[config.mk]
export PLATFORM = ihp-sg13g2
export DESIGN_NAME = trb_mem_port
export DESIGN_NICKNAME = d
export VERILOG_FILES = /design/src/rtl/trb_mem_port.sv
export SDC_FILE = /design/constraint.sdc
export NUM_CORES = 1
export LEC_CHECK = 0
export BUFFER_PORTS_ARGS = -buffer_cell sg13g2_buf_2
export CAP_MARGIN = 30
export CELL_PAD_IN_SITES_DETAIL_PLACEMENT = 0
export CELL_PAD_IN_SITES_GLOBAL_PLACEMENT = 1
export CORE_AREA = 18 18 325 328
export DETAILED_ROUTE_END_ITERATION = 8
export DIE_AREA = 0 0 343 346
export GPL_TIMING_DRIVEN = 0
export HOLD_SLACK_MARGIN = 0.1
export PLACE_DENSITY = 0.91
export REMOVE_ABC_BUFFERS = 1
export SLEW_MARGIN = 10
export SYNTH_ARGS = -nofsm -noshare
export SYNTH_HDL_FRONTEND = slang
export SYNTH_SLANG_ARGS = --single-unit
export TNS_END_PERCENT = 100
[constraint.sdc]
create_clock -name FPGA_CLK_I -period 1.9 [get_ports FPGA_CLK_I]
set_input_delay 0.095 -clock FPGA_CLK_I [delete_from_list [all_inputs] [get_ports FPGA_CLK_I]]
set_output_delay 0.095 -clock FPGA_CLK_I [all_outputs]
set_load 0.1 [all_outputs]
[src/rtl/trb_mem_port.sv]
// Trace-buffer memory responder: serves the tracer's level-held write+fetch exchange
// and a low-priority host read port. Define TRB_MEM_ERR_EN to build the sticky ERR_O detector.
module trb_mem_port #(
  parameter int TRB_WIDTH = 32,
  parameter int TRB_DEPTH = 16,
  localparam int AW = (TRB_DEPTH > 1) ? $clog2(TRB_DEPTH) : 1
) (
  input  logic                 FPGA_CLK_I,
  input  logic                 RST_,
  input  logic                 RW_I,
  input  logic [AW-1:0]        WRITE_ADDR_I,
  input  logic [AW-1:0]        READ_ADDR_I,
  input  logic [TRB_WIDTH-1:0] WDATA_I,
  output logic [TRB_WIDTH-1:0] RDATA_O,
  output logic                 ACK_O,
  input  logic                 HOST_REQ_I,
  input  logic [AW-1:0]        HOST_ADDR_I,
  output logic [TRB_WIDTH-1:0] HOST_DATA_O,
  output logic                 HOST_VALID_O,
  output logic                 ERR_O
);

  localparam logic [AW:0] DEPTH_W = (AW+1)'(TRB_DEPTH);

  typedef enum logic [2:0] {
    S_IDLE, S_WRITE, S_READ, S_ACK, S_RELEASE, S_HOST
  } state_t;

  typedef struct packed {
    logic                 we;
    logic [AW-1:0]        addr;
    logic [TRB_WIDTH-1:0] wdata;
  } mem_req_t;

  state_t               state, state_nxt;
  mem_req_t             mreq;
  logic                 addr_ok;
  logic                 mem_we;
  logic [TRB_WIDTH-1:0] mem_rdata;
  logic [TRB_WIDTH-1:0] mem [TRB_DEPTH];

  always_ff @(posedge FPGA_CLK_I or negedge RST_) begin
    if (!RST_) state <= S_IDLE;
    else       state <= state_nxt;
  end

  // One memory access per cycle; the state selects which address owns the port.
  always_comb begin
    state_nxt = state;
    ACK_O     = 1'b0;
    mreq      = '0;
    unique case (state)
      S_IDLE: begin
        if (RW_I)            state_nxt = S_WRITE;
        else if (HOST_REQ_I) state_nxt = S_HOST;
      end
      S_WRITE: begin
        mreq.we    = 1'b1;
        mreq.addr  = WRITE_ADDR_I;
        mreq.wdata = WDATA_I;
        state_nxt  = S_READ;
      end
      S_READ: begin
        mreq.addr = READ_ADDR_I;
        state_nxt = S_ACK;
      end
      S_ACK: begin
        ACK_O     = 1'b1;
        state_nxt = S_RELEASE;
      end
      S_RELEASE: begin
        if (!RW_I) state_nxt = S_IDLE;
      end
      S_HOST: begin
        mreq.addr = HOST_ADDR_I;
        state_nxt = S_IDLE;
      end
      default: state_nxt = S_IDLE;
    endcase
  end

  // Non-power-of-2 depths leave a hole in the address space: drop writes, read zeros.
  assign addr_ok   = ({1'b0, mreq.addr} < DEPTH_W);
  assign mem_we    = mreq.we & addr_ok;
  assign mem_rdata = addr_ok ? mem[mreq.addr] : '0;

  always_ff @(posedge FPGA_CLK_I) begin
    if (mem_we) mem[mreq.addr] <= mreq.wdata;
  end

  always_ff @(posedge FPGA_CLK_I or negedge RST_) begin
    if (!RST_) begin
      RDATA_O      <= '0;
      HOST_DATA_O  <= '0;
      HOST_VALID_O <= 1'b0;
    end else begin
      HOST_VALID_O <= (state == S_HOST);
      if (state == S_READ) RDATA_O     <= mem_rdata;
      if (state == S_HOST) HOST_DATA_O <= mem_rdata;
    end
  end

`ifdef TRB_MEM_ERR_EN
  logic rw_q, err_q, err_hit;

  // rw_q low while in RELEASE with RW_I high means the tracer blipped low during ACK
  // and re-raised; that new request would otherwise be silently merged into the old one.
  always_comb begin
    err_hit = 1'b0;
    if ((state == S_WRITE || state == S_READ) && !RW_I) err_hit = 1'b1;
    if ((state == S_WRITE || state == S_READ || state == S_HOST) && !addr_ok) err_hit = 1'b1;
    if (state == S_RELEASE && RW_I && !rw_q) err_hit = 1'b1;
  end

  always_ff @(posedge FPGA_CLK_I or negedge RST_) begin
    if (!RST_) begin
      rw_q  <= 1'b0;
      err_q <= 1'b0;
    end else begin
      rw_q  <= RW_I;
      err_q <= err_q | err_hit;
    end
  end

  assign ERR_O = err_q;
`else
  assign ERR_O = 1'b0;
`endif

endmodule
=== Word-level counts from Yosys, hierarchy flattened ===
Memory sizes are Yosys's and may differ from the RTL's.
Cells that the tools add are included.

* Register bits: 68
* Bits in latches: 0
* Bits in writable memories: 512
* Memory bits (read-only): 0
* Output and inout bits: 67
* Memories kept: 1

{| class="wikitable"
|+ Memory list
! name !! words !! bits a word !! rd ports !! clocked after Yosys merged registers in !! write ports !! line !! text
|-
| mem || 16 || 32 || 1 || 0 || 1 || 40 || <nowiki>logic [TRB_WIDTH-1:0] mem [TRB_DEPTH];</nowiki>
|}

* $add $sub $neg: 0
* $mul: 0
* Divide/modulo/power cells: 0
* $lt $le $gt $ge: 0
* Equal/unequal tests: 7
* Shift-type cells: 0
* Multiplexer cells: 10
* Bitwise operators: 0
* Reduce and logical (&&, ||, !) cells: 2

{| class="wikitable"
|+ Operator list
! kind !! number
|-
| $mux W32 || 1
|-
| $pmux W3 S5 || 1
|-
| $pmux W4 S3 || 1
|-
| $mux W3 || 3
|-
| $eq A3 B2 Y1 const B || 2
|-
| $eq A3 B3 Y1 const B || 2
|-
| $mux W1 || 4
|-
| $eq A3 B1 Y1 const B || 1
|-
| $logic_not A3 Y1 || 1
|-
| $ne A3 B3 Y1 const B || 1
|-
| $ne A2 B2 Y1 const B || 1
|-
| $reduce_and A2 Y1 || 1
|}

=== Longest topological paths before layout ===
Gate-level depths: netlist of run 1.

* Word-level depth: 4
* Gate-level depth with buffers: 12
* Mapped depth without buffers: 7

=== Worst setup path before layout of run 1 ===
Ideal clock, no wire load.

* Path type: register to register
* Start: reg state[2]
* End: mem mem[0][0]
* Data arrival time: 1.415 ns
* Required time: 1.778 ns
* Slack: 0.362 ns
* Stages on the path, launching flop included: 13
* Period minus slack after synthesis: 1.538 ns
* Path through: dfrbpq_1 > buf_16 > nor2_2 > and2_1 > buf_8 > a22oi_1 > buf_4 > buf_16 > buf_16 > and3_2 > buf_4 > buf_4 > mux2_1

* Cells in the longest elaborated chain, start to end: 4
* Elaborated cells on any way between the ends: 8
* Classes of those cells: eq/ne (3); mux (5)

{| class="wikitable"
|+ RTL lines
! item !! line !! text
|-
| from (decl) || 35 || <nowiki>state_t state, state_nxt;</nowiki>
|-
| from (signal assigned) || 44 || <nowiki>else state <= state_nxt;</nowiki>
|-
| $eq A3 B1 Y1 || 52 || <nowiki>unique case (state)</nowiki>
|-
| $mux W1 || 52 ||
|-
| $mux W1 || 88 || <nowiki>if (mem_we) mem[mreq.addr] <= mreq.wdata;</nowiki>
|-
| $mux W1 (not written as such) || 88 ||
|-
| to (decl) || 40 ||
|}

Parallel ways exist; a longest one is shown, timed or not.

=== Worst setup path in the final report of run 1 ===
* Start: reg state[2]
* End: reg RDATA_O[28]

* Cells in the longest elaborated chain, start to end: 3
* Elaborated cells on any way between the ends: 5
* Classes of those cells: eq/ne (3); mux (1); memory (1)

{| class="wikitable"
|+ RTL lines
! item !! line !! text
|-
| $eq A3 B3 Y1 (tied with other cells) || 52 ||
|-
| $pmux W4 S3 || 52 ||
|-
| $mem_v2 Z16 W32 || n/a ||
|-
| to (signal assigned) || 98 || <nowiki>if (state == S_READ) RDATA_O <= mem_rdata;</nowiki>
|-
| to (decl) || 14 || <nowiki>output logic [TRB_WIDTH-1:0] RDATA_O,</nowiki>
|}

Parallel ways exist; a longest one is shown, timed or not.
A chain may end at the register's enable or synchronous reset.

==> results of run 1 <==
-- cells in the mapped netlist --
| cell | instances |
|---|---|
| a21o_1 | 1 |
| a221oi_1 | 2 |
| a22oi_1 | 131 |
| and2_1 | 5 |
| and2_2 | 5 |
| and3_1 | 1 |
| and3_2 | 1 |
| and4_1 | 1 |
| and4_2 | 31 |
| buf_1 | 79 |
| buf_16 | 25 |
| buf_2 | 20 |
| buf_4 | 64 |
| buf_8 | 28 |
| dfrbpq_1 | 580 |
| inv_1 | 5 |
| mux2_1 | 772 |
| nand2_1 | 73 |
| nand2_2 | 2 |
| nand2b_1 | 5 |
| nand3_1 | 10 |
| nand4_1 | 4 |
| nor2_1 | 1 |
| nor2_2 | 2 |
| nor2b_1 | 1 |
| nor2b_2 | 1 |
| nor3_1 | 2 |
| nor3_2 | 2 |
| o21ai_1 | 67 |
| tiehi | 1 |
| tielo | 1 |
-- report_power, final --
part | switching, mW | total, mW | internal, mW
Combinational | 7.19 | 14.4 | 7.22
Clock | 3.75 | 11.2 | 7.41
Sequential | 1.46 | 23.8 | 22.4
Total | 12.4 | 49.4 | 37.0
-- registers in the layout, indices dropped and copies added, names as in the netlist --
name	cells
RDATA_O	32
mem	512
state	3
HOST_DATA_O	32
HOST_VALID_O	1
-- metal layers --
metal / global-route usage / routed length [µm] / part of all wire
Metal5: 0 / 480 / 0.0043
Metal3: 0.1789 / 45820 / 0.41
Metal4: 0.01329 / 6609 / 0.060
Metal2: 0.2728 / 57920 / 0.52
-- worst paths after layout --
kind,cells past startpoint,slack [ns],end
setup / recovery,12,-0.09,RDATA_O[28]
hold / removal,3,0.14,mem[11][18]
setup reg to reg,12,-0.09,RDATA_O[28]
hold reg to reg,2,0.28,HOST_DATA_O[9]
max in group asynchronous,6,0.61,RDATA_O[11]
min in group asynchronous,3,0.51,RDATA_O[15]
-- worst max-delay path, cell delays in order (launching register included) --
cell and delay (ns):
dfrbpq_2 0.22, nor2_2 0.11, buf_2 0.12, nand3_1 0.17, a221oi_1 0.26, buf_1 0.15, buf_1 0.08, and2_2 0.18
buf_16 0.12, buf_4 0.12, a22oi_1 0.09, and4_2 0.14, o21ai_1 0.09
-- final cells by class --
| type | count | area (µm²) |
|---|---|---|
| sequential | 580 | 28420 |
| tie | 513 | 3723 |
| clock buffer | 97 | 4400 |
| timing repair buffer | 505 | 7109 |
| antenna | 2 | 10.89 |
| clock inverter | 1 | 10.89 |
| multi-input combinational | 1120 | 17600 |
| fill | 3908 | 32620 |
| inverter | 5 | 27.22 |
-- timing repair --
action	4_1_cts	5_1_grt
hold buffers	27	0
gates resized for setup	300	133
hold endpoints to repair	158	0
pin swaps	31	48
setup buffers	68	58
setup endpoints to repair	576	530
-- kinds of logic after synthesis --
family	share of synthesized area
mux	0.2830
flops	0.5741
buf+inv	0.07083
compound gates	0.04184
simple gates	0.02988
other cells	0.0002933
-- per-stage QoR --
step	instance area [µm²]	TNS (ns)	std cells	worst slack [ns]	utilization
finish	61300	-2.557	2823	-0.09498	0.6527
global placement	50750	-5531.29	2331	-14.43	0.5404
CTS	59720	-0.3446	2772	-0.06239	0.6359
detailed placement	52700	-608.51	2599	-2.039	0.5611
global route	61290	-14.20	2821	-0.1569	0.6526
floorplan	49730	-2955.55	2218	-7.589	-
==> out/results.ini, run 1 <==
[floorplan]
start_util = 0.5270
die_h_um = 346
io_pins = 115
tap_cells = 0
core_area_mm2 = 0.09391
rows = 81
die-width_um = 343
die-area_mm2 = 0.1187

[global_routing]
antenna_found_initial = 0
first_global_vias = 18460
grt_max_degree = 17
gr-total-overflow = 0
grt_util_all_layers = 0.1139
grt_pass1_wl_um = 152800

[route]
vias = 18130
dr.first_iter.drc_count = 1322
first_pass_iters = 5
wl_um = 110800
route.detailed.drc = 0
wl_per_cell_um = 39.26
antenna_left = 0
vias_per_cell = 6.422

[place]
gp_congestion = 0.4600
dp_hpwl_um = 73840
io_buffer_count = 113

[synthesis]
yosys_warnings = 1
ys_seq_area_frac = 0.5741
netlist_area_mm2 = 0.04950
synth_top_area_cell = dfrbpq_1
synth_cells = 1923
syn_avg_cell_area_um2 = 25.74
yosysTopAreaCellShare = 0.5741
ys_types = 31
yosys_register_bits = 580
synth_area_leaders = dfrbpq_1 (57%), mux2_1 (28%), a22oi_1 (2.9%)

[sta]
hold_viol = 0
tightest_slew_ns = 0.3701
fin_ws_ns = -0.09498
worst_hold_slack_ns = 0.1364
period_share = 1.050
fmax_mhz = 501.3
post-route-min-period_ns = 1.995
drv_slew = 0
maxSlewHeadroom = 0.8524
fin_skew_ns = 0.01856
rsz0062_at_grt = yes
setup_violations = 87
drv_fanout = 1

[pwr]
p_total_mw = 49.41
vdd_drop_max_mv = 8.781
pwr_density_cell_mw_per_mm2 = 806.0
leakage_nw = 2622

[critical_path]
critPathLaunch = state[2]
start_kind = flop
reg2reg_from = state[2]
worstSetupPathType = flop to flop
worstPathMaxFanout = 7
critPathRequiredTime_ns = 2.10
arrival_ns = 2.20
critPathCaptureType = flop

[hold_path]
hp-start = WDATA_I[18]
holdCritPathClass = input pin to flop

[cts]
cts_buffers = 90
cts_sinks = 580
root_buffer = buf_16
htree_levels = 4
cts_tree = done
clk_path_buf_depth = 3
insertion_delay_ns = 0.34
clk_pin_slew_worst_paths_ns = 0.03

[finish]
layout_commonest_cell = mux2_1
synthToLayoutAreaGrowth_pct = 23.84
drive_above_1_share = 0.1624
final_cell_mix = mux2_1 (772), dfrbpq_1 (577), tiehi (512), buf_1 (174), buf_2 (151)
fin_nets = 2863

[status]
violations = max-fanout violations, negative setup slack
outcome = finished, violations left

[run]
drv_cap = 0

(Power assumes the default switching activity.)
==> run 2, diff against run 1 <==
--- a/config.mk
+++ b/config.mk
@@ -5,16 +5,17 @@
 export SDC_FILE = /design/constraint.sdc
 export NUM_CORES = 1
 export LEC_CHECK = 0
+export ABC_AREA = 1
 export BUFFER_PORTS_ARGS = -buffer_cell sg13g2_buf_2
 export CAP_MARGIN = 30
 export CELL_PAD_IN_SITES_DETAIL_PLACEMENT = 0
 export CELL_PAD_IN_SITES_GLOBAL_PLACEMENT = 1
-export CORE_AREA = 18 18 325 328
+export CORE_AREA = 18 18 346 349
 export DETAILED_ROUTE_END_ITERATION = 8
-export DIE_AREA = 0 0 343 346
+export DIE_AREA = 0 0 364 367
 export GPL_TIMING_DRIVEN = 0
 export HOLD_SLACK_MARGIN = 0.1
-export PLACE_DENSITY = 0.91
+export PLACE_DENSITY = 0.9
 export REMOVE_ABC_BUFFERS = 1
 export SLEW_MARGIN = 10
 export SYNTH_ARGS = -nofsm -noshare
==> run 2 against run 1 <==
  * The flow still finishes with violations (max-fanout violations, negative setup slack)
  * Sequential share of layout area fell by 8.7 points
  * Non-clock buffer count rose by 244
  * Die area rose by 13%
  * Routed wire length rose by 57%
  * Design area rose by 23%
  * Count of clock-buffer cells in the layout did not move
  * Sequential power barely moved
  * Via count rose by 61%
  * Setup slack got worse by 0.30 ns
  * Critical path depth rose by 9
  * Critical endpoint is now mem[12][18]
  * Largest power group unchanged
  * Highest routed layer unchanged
==> out/results.ini, run 2 <==
[synthesis]
synth.area.mux_share = 0
synth_compound_area_frac = 0.08980
ys_seq_area_frac = 0.5442
synth-simple-area-share = 0.2783
synthXorXnorAreaFrac = 0
netlist_area_mm2 = 0.05221
yosysTopAreaCellShare = 0.5442
ys_types = 26
synth_cells = 3276
synth_ff_type = dfrbpq_1
yosys_register_bits = 580
synth_top_area_cell = dfrbpq_1
yosysMostFrequentCell = nand2_1
synth.top_cells.by_count = nand2_1 (1276), dfrbpq_1 (580), o21ai_1 (514)
yosys_warnings = 1
synth_comb_area_leader = simple AND/OR/NAND/NOR gates
syn_avg_cell_area_um2 = 15.94
synth_area_leaders = dfrbpq_1 (54%), nand2_1 (18%), o21ai_1 (8.9%)

[route]
vias_per_cell = 6.663
metal3_length_um = 67220
antenna_left = 0
drt-metal2-wl_um = 80400
vias = 29160
first_pass_iters = 5
route.detailed.drc = 0
wl_metal4_um = 26250
wl_um = 174400
dr.first_iter.drc_count = 2961
wl_per_cell_um = 39.85

[sta]
post-route-min-period_ns = 2.297
drv_fanout = 1
maxSlewHeadroom = 0.8165
tightest_slew_ns = 0.4602
hold_viol = 0
fin_setup_tns_ns = -67.18
fin_skew_ns = 0.01328
setup_violations = 562
fin_ws_ns = -0.3972
rsz0062_at_grt = yes
fmax_mhz = 435.3
drv_slew = 0
period_share = 1.209

[pwr]
pwr_density_cell_mw_per_mm2 = 736.8
vdd_drop_max_mv = 25.21
leakage_nw = 2855

[finish]
drive_above_1_share = 0.3263
layout_commonest_cell = nand2_1
final_cell_mix = nand2_1 (838), dfrbpq_1 (578), o21ai_1 (514), tiehi (512), nand2_2 (497)
largest-register = mem
utilization = 0.7016
reg_top3 = mem x512, HOST_DATA_O x32, RDATA_O x32
n_fill_cell = 4195
stdcell_area_mm2 = 0.07554
synthToLayoutAreaGrowth_pct = 44.67
largest_register_ffs = 512
fin_nets = 4419
insertedDiodeCount = 0
final_cells = 4377

[critical_path]
start_kind = flop
arrival_ns = 2.45
worstSetupPathType = flop to flop
critPathRequiredTime_ns = 2.05
critPathCaptureType = flop
worstPathMaxFanout = 8

[place]
gp_congestion = 0.5043
place_inst = 4056
dpl-instance-area_mm2 = 0.05567
pre_cts_slack_ns = -3.433
io_buffer_count = 113
dp_hpwl_um = 93430

[floorplan]
core_area_mm2 = 0.1077
io_pins = 115
die-area_mm2 = 0.1336
die-width_um = 364
tap_cells = 0
start_util = 0.4850
die_h_um = 367
rows = 87

[cts]
root_buffer = buf_16
insertion_delay_ns = 0.35
clk_path_buf_depth = 3
clk_pin_slew_worst_paths_ns = 0.03
cts_buffers = 90
htree_levels = 4
cts_sinks = 580
cts_tree = done

[status]
outcome = finished, violations left
violations = max-fanout violations, negative setup slack

[global_routing]
metal3_usage = 0.2114
gr-total-overflow = 0
grt_max_degree = 17
first_global_vias = 24930
use_metal4 = 0.01258
antenna_found_initial = 0
grt_util_all_layers = 0.1322
top_usage_layer = Metal2
grt_pass1_wl_um = 198300
use_metal2 = 0.3154

[run]
drv_cap = 0

[hold_path]
holdCritPathClass = input pin to flop

run 2: what timing repair did:
item	in CTS	in global routing
hold endpoints to repair	16	0
setup buffers	107	136
pin swaps	80	136
gates resized for setup	855	1023
hold buffers	15	0
setup endpoints to repair	578	577
gates cloned	0	0
run 2: through the flow:
| step | total power, mW | hold WS, ns |
|---|---|---|
| after floorplan | 30.23 | 0.1920 |
| after global routing | 57.09 | 0.08243 |
| after CTS | 50.08 | 0.1052 |
| after global placement | 33.55 | 0.2771 |
| final | 55.66 | 0.1561 |
| after detailed placement | 35.11 | 0.2808 |
run 2: layout make-up:
| cell class | count | area (µm²) | share of cell area |
|---|---|---|---|
| Timing Repair Buffer | 749 | 17100 | 0.2264 |
| Sequential cell | 580 | 28420 | 0.3762 |
| Inverter | 44 | 315.7 | 0.004180 |
| Multi-Input combinational cell | 2393 | 21560 | 0.2855 |
| Tie cell | 513 | 3723 | 0.04929 |
| Clock buffer | 97 | 4400 | 0.05825 |
| Clock inverter | 1 | 10.89 | 0.0001441 |
run 2: worst paths after layout:
kind	start	to	slack, ns	depth (start not counted)
max in group asynchronous	RST_	RDATA_O[12]	0.75	5
hold reg to reg	mem[10][26]	mem[10][26]	0.28	2
min in group asynchronous	RST_	HOST_DATA_O[26]	0.50	3
hold / removal	WDATA_I[27]	mem[7][27]	0.16	4
setup / recovery	state[1]	mem[12][18]	-0.40	21
setup reg to reg	state[1]	mem[12][18]	-0.40	21
run 2: cells by family (layout without fill, tap and decap cells):
| logic type | count (synthesis) | count (layout) |
|---|---|---|
| buffers and inverters | 301 | 891 |
| AND/OR/NAND/NOR | 1877 | 1877 |
| other | 2 | 513 |
| flip-flops | 580 | 580 |
| AO/OA/AOI/OAI | 516 | 516 |
run 2: worst max-delay path: stages, from the launching register on:
cell and delay (ns):
dfrbpq_2 0.20, inv_4 0.03, buf_8 0.07, nand3_1 0.06
buf_8 0.11, inv_16 0.03, buf_16 0.08, nand2_2 0.04
nand3_1 0.12, buf_8 0.13, buf_16 0.08, buf_16 0.07
buf_16 0.07, buf_16 0.07, nor3_2 0.11, buf_2 0.13
nand2_2 0.07, buf_8 0.11, buf_8 0.09, buf_16 0.08
buf_16 0.08, o21ai_1 0.22
run 2: layer usage:
metal / up-vias / share of wire
Metal5: - / 0.0033
Metal3: 2571 / 0.39
Metal2: 13860 / 0.46
Metal1: 12660 / -
Metal4: 68 / 0.15
run 2: power breakdown:
group          internal [mW]  total (mW)  switching (mW)
clock network           7.42        11.5            4.10
logic                   8.69        20.6            11.9
registers               21.9        23.6            1.71
total                   38.0        55.7            17.7
==> run 3, diff against run 2 <==
--- a/config.mk
+++ b/config.mk
@@ -14,7 +14,8 @@
 export DETAILED_ROUTE_END_ITERATION = 8
 export DIE_AREA = 0 0 364 367
 export GPL_TIMING_DRIVEN = 0
-export HOLD_SLACK_MARGIN = 0.1
+export HOLD_SLACK_MARGIN = 0.12
+export MAX_ROUTING_LAYER = Metal4
 export PLACE_DENSITY = 0.9
 export REMOVE_ABC_BUFFERS = 1
 export SLEW_MARGIN = 10
==> constraint.sdc (replaced) <==
create_clock -name FPGA_CLK_I -period 1.9 [get_ports FPGA_CLK_I]
set_input_delay 0.095 -clock FPGA_CLK_I [delete_from_list [all_inputs] [get_ports FPGA_CLK_I]]
set_output_delay 0.095 -clock FPGA_CLK_I [all_outputs]
set_load 0.01 [all_outputs]
==> run 3 against run 2 <==
  * The flow still finishes with violations (max-fanout violations, negative setup slack)
  * Cell count is essentially flat
  * Via count shrank 0.61%
  * Clock skew grew 0.0013 ns
  * Clock power is essentially flat
  * Critical path type unchanged
  * Highest routed layer is now Metal4
==> out/results.ini, run 3 (same netlist as run 2, synthesis figures left out) <==
[route]
route.detailed.drc = 0
vias = 28980
first_pass_iters = 7
wl_um = 169500
wl_metal4_um = 24870
vias_per_cell = 6.619
dr.first_iter.drc_count = 3595
antenna_left = 0
drt-metal2-wl_um = 77450
wl_per_cell_um = 38.72
metal3_length_um = 67230

[place]
dpl-instance-area_mm2 = 0.05567
dp_hpwl_um = 93430
io_buffer_count = 113
gp_congestion = 0.6259

[critical_path]
cp.depth = 21
critPathTopFamily = buffers and inverters
path_cells = inv_4 -> buf_8 -> nand3_1 -> buf_8 -> inv_16 -> buf_16 -> nand2_2 -> nand3_1 -> buf_8 -> buf_16 -> buf_16 -> buf_16 -> buf_16 -> nor3_2 -> buf_2 -> nand2_2 -> buf_8 -> buf_8 -> buf_16 -> buf_16 -> o21ai_1
cpMostUsedCell = buf_16
worstSetupPathType = flop to flop
worstPathMaxFanout = 8
start_kind = flop
path_buf_inv = 15
critPathRequiredTime_ns = 2.08
arrival_ns = 2.40
critPathCaptureType = flop
ff2ff_path_depth = 21
slowest_stage = dfrbpq_2
cp_slowest_stage_delay_ns = 0.20

[sta]
fin_setup_tns_ns = -74.35
fin_skew_ns = 0.01453
drv_slew = 0
fin_ws_ns = -0.3234
post-route-min-period_ns = 2.223
tightest_slew_ns = 0.4241
worst_hold_slack_ns = 0.1777
fmax_mhz = 449.8
period_share = 1.170
setup_violations = 563
hold_viol = 0
drv_fanout = 1
rsz0062_at_grt = yes
maxSlewHeadroom = 0.8309

[finish]
insertedDiodeCount = 0
layout_commonest_cell = nand2_1
n_fill_cell = 4324
fin_nets = 4421
final_cell_mix = nand2_1 (890), dfrbpq_1 (578), o21ai_1 (514), tiehi (512), nand2_2 (445)
reg_top3 = mem x512, HOST_DATA_O x32, RDATA_O x32
synthToLayoutAreaGrowth_pct = 41.98
drive_above_1_share = 0.3101
largest-register = mem
stdcell_area_mm2 = 0.07413
utilization = 0.6886
largest_register_ffs = 512

[cts]
cts_sinks = 580
htree_levels = 4
root_buffer = buf_16
clk_path_buf_depth = 3
cts_tree = done
clk_pin_slew_worst_paths_ns = 0.03
insertion_delay_ns = 0.35
cts_buffers = 90

[floorplan]
die_h_um = 367
rows = 87
die-width_um = 364
start_util = 0.4850
die-area_mm2 = 0.1336
io_pins = 115
core_area_mm2 = 0.1077
tap_cells = 0

[global_routing]
antenna_found_initial = 0
grt_pass1_wl_um = 199100
gr-total-overflow = 0
grt_util_all_layers = 0.1829
grt_max_degree = 17
first_global_vias = 25160

[pwr]
leakage_nw = 2902
p_total_mw = 53.97
pwr_density_cell_mw_per_mm2 = 728.0
vdd_drop_max_mv = 13.13

[status]
outcome = finished, violations left
violations = max-fanout violations, negative setup slack

[hold_path]
holdCritPathClass = input pin to flop
min_path_cells = 4

[run]
drv_cap = 0

## run 3: cell count changes in the layout (fill, tap and decap cells not counted), sizes merged
cell | before | now
buf | 831 | 828
dlygate4sd3 | 15 | 20
## run 3: layout make-up
class	instances	area [µm²]	share of cell area
Inverter	44	335.7	0.004528
Tie cell	513	3723	0.05022
Clock inverter	1	10.89	0.0001469
Timing Repair Buffer	751	15860	0.2139
Clock buffer	97	4400	0.05935
Multi-Input combinational cell	2393	21390	0.2885
Sequential cell	580	28420	0.3833
## run 3: final timing paths
path | slack, ns | endpoint | startpoint
max | -0.32 | mem[12][30] | state[1]
min | 0.18 | mem[0][28] | WDATA_I[28]
max reg2reg | -0.32 | mem[12][30] | state[1]
min reg2reg | 0.28 | mem[1][13] | mem[1][13]
max in group asynchronous | 0.73 | HOST_DATA_O[18] | RST_
min in group asynchronous | 0.52 | HOST_DATA_O[26] | RST_
## run 3: timing repair
item / in CTS / in global routing
pin swaps: 80 / 159
setup endpoints to repair: 578 / 577
resized for setup: 855 / 888
hold buffers: 20 / 0
setup buffers: 107 / 138
endpoints found under the hold margin: 65 / 0
## run 3: worst min-delay path, cell delays in order
cell     delay, ns
buf_2         0.06
inv_1         0.05
buf_1         0.18
o21ai_1       0.09
## run 3: metal layers
layer | up-vias | track usage | part of all wire
Metal4 | 0 | 0.01456 | 0.15
Metal2 | 13630 | 0.3142 | 0.46
Metal1 | 12660 | - | -
Metal5 | - | - | 0
Metal3 | 2693 | 0.2123 | 0.40
## run 3: report_power, final
part	total, mW	internal [mW]	switching (mW)
registers	23.5	21.9	1.62
clock network	11.6	7.42	4.14
logic	18.9	8.53	10.4
## run 3: metrics by stage
step | instances | setup WS [ns]
global placement | 3643 | -15.22
global route | 4379 | -0.4430
finish | 4379 | -0.3234
detailed placement | 4056 | -3.433
floorplan | 3530 | -5.283
CTS | 4261 | -0.3281
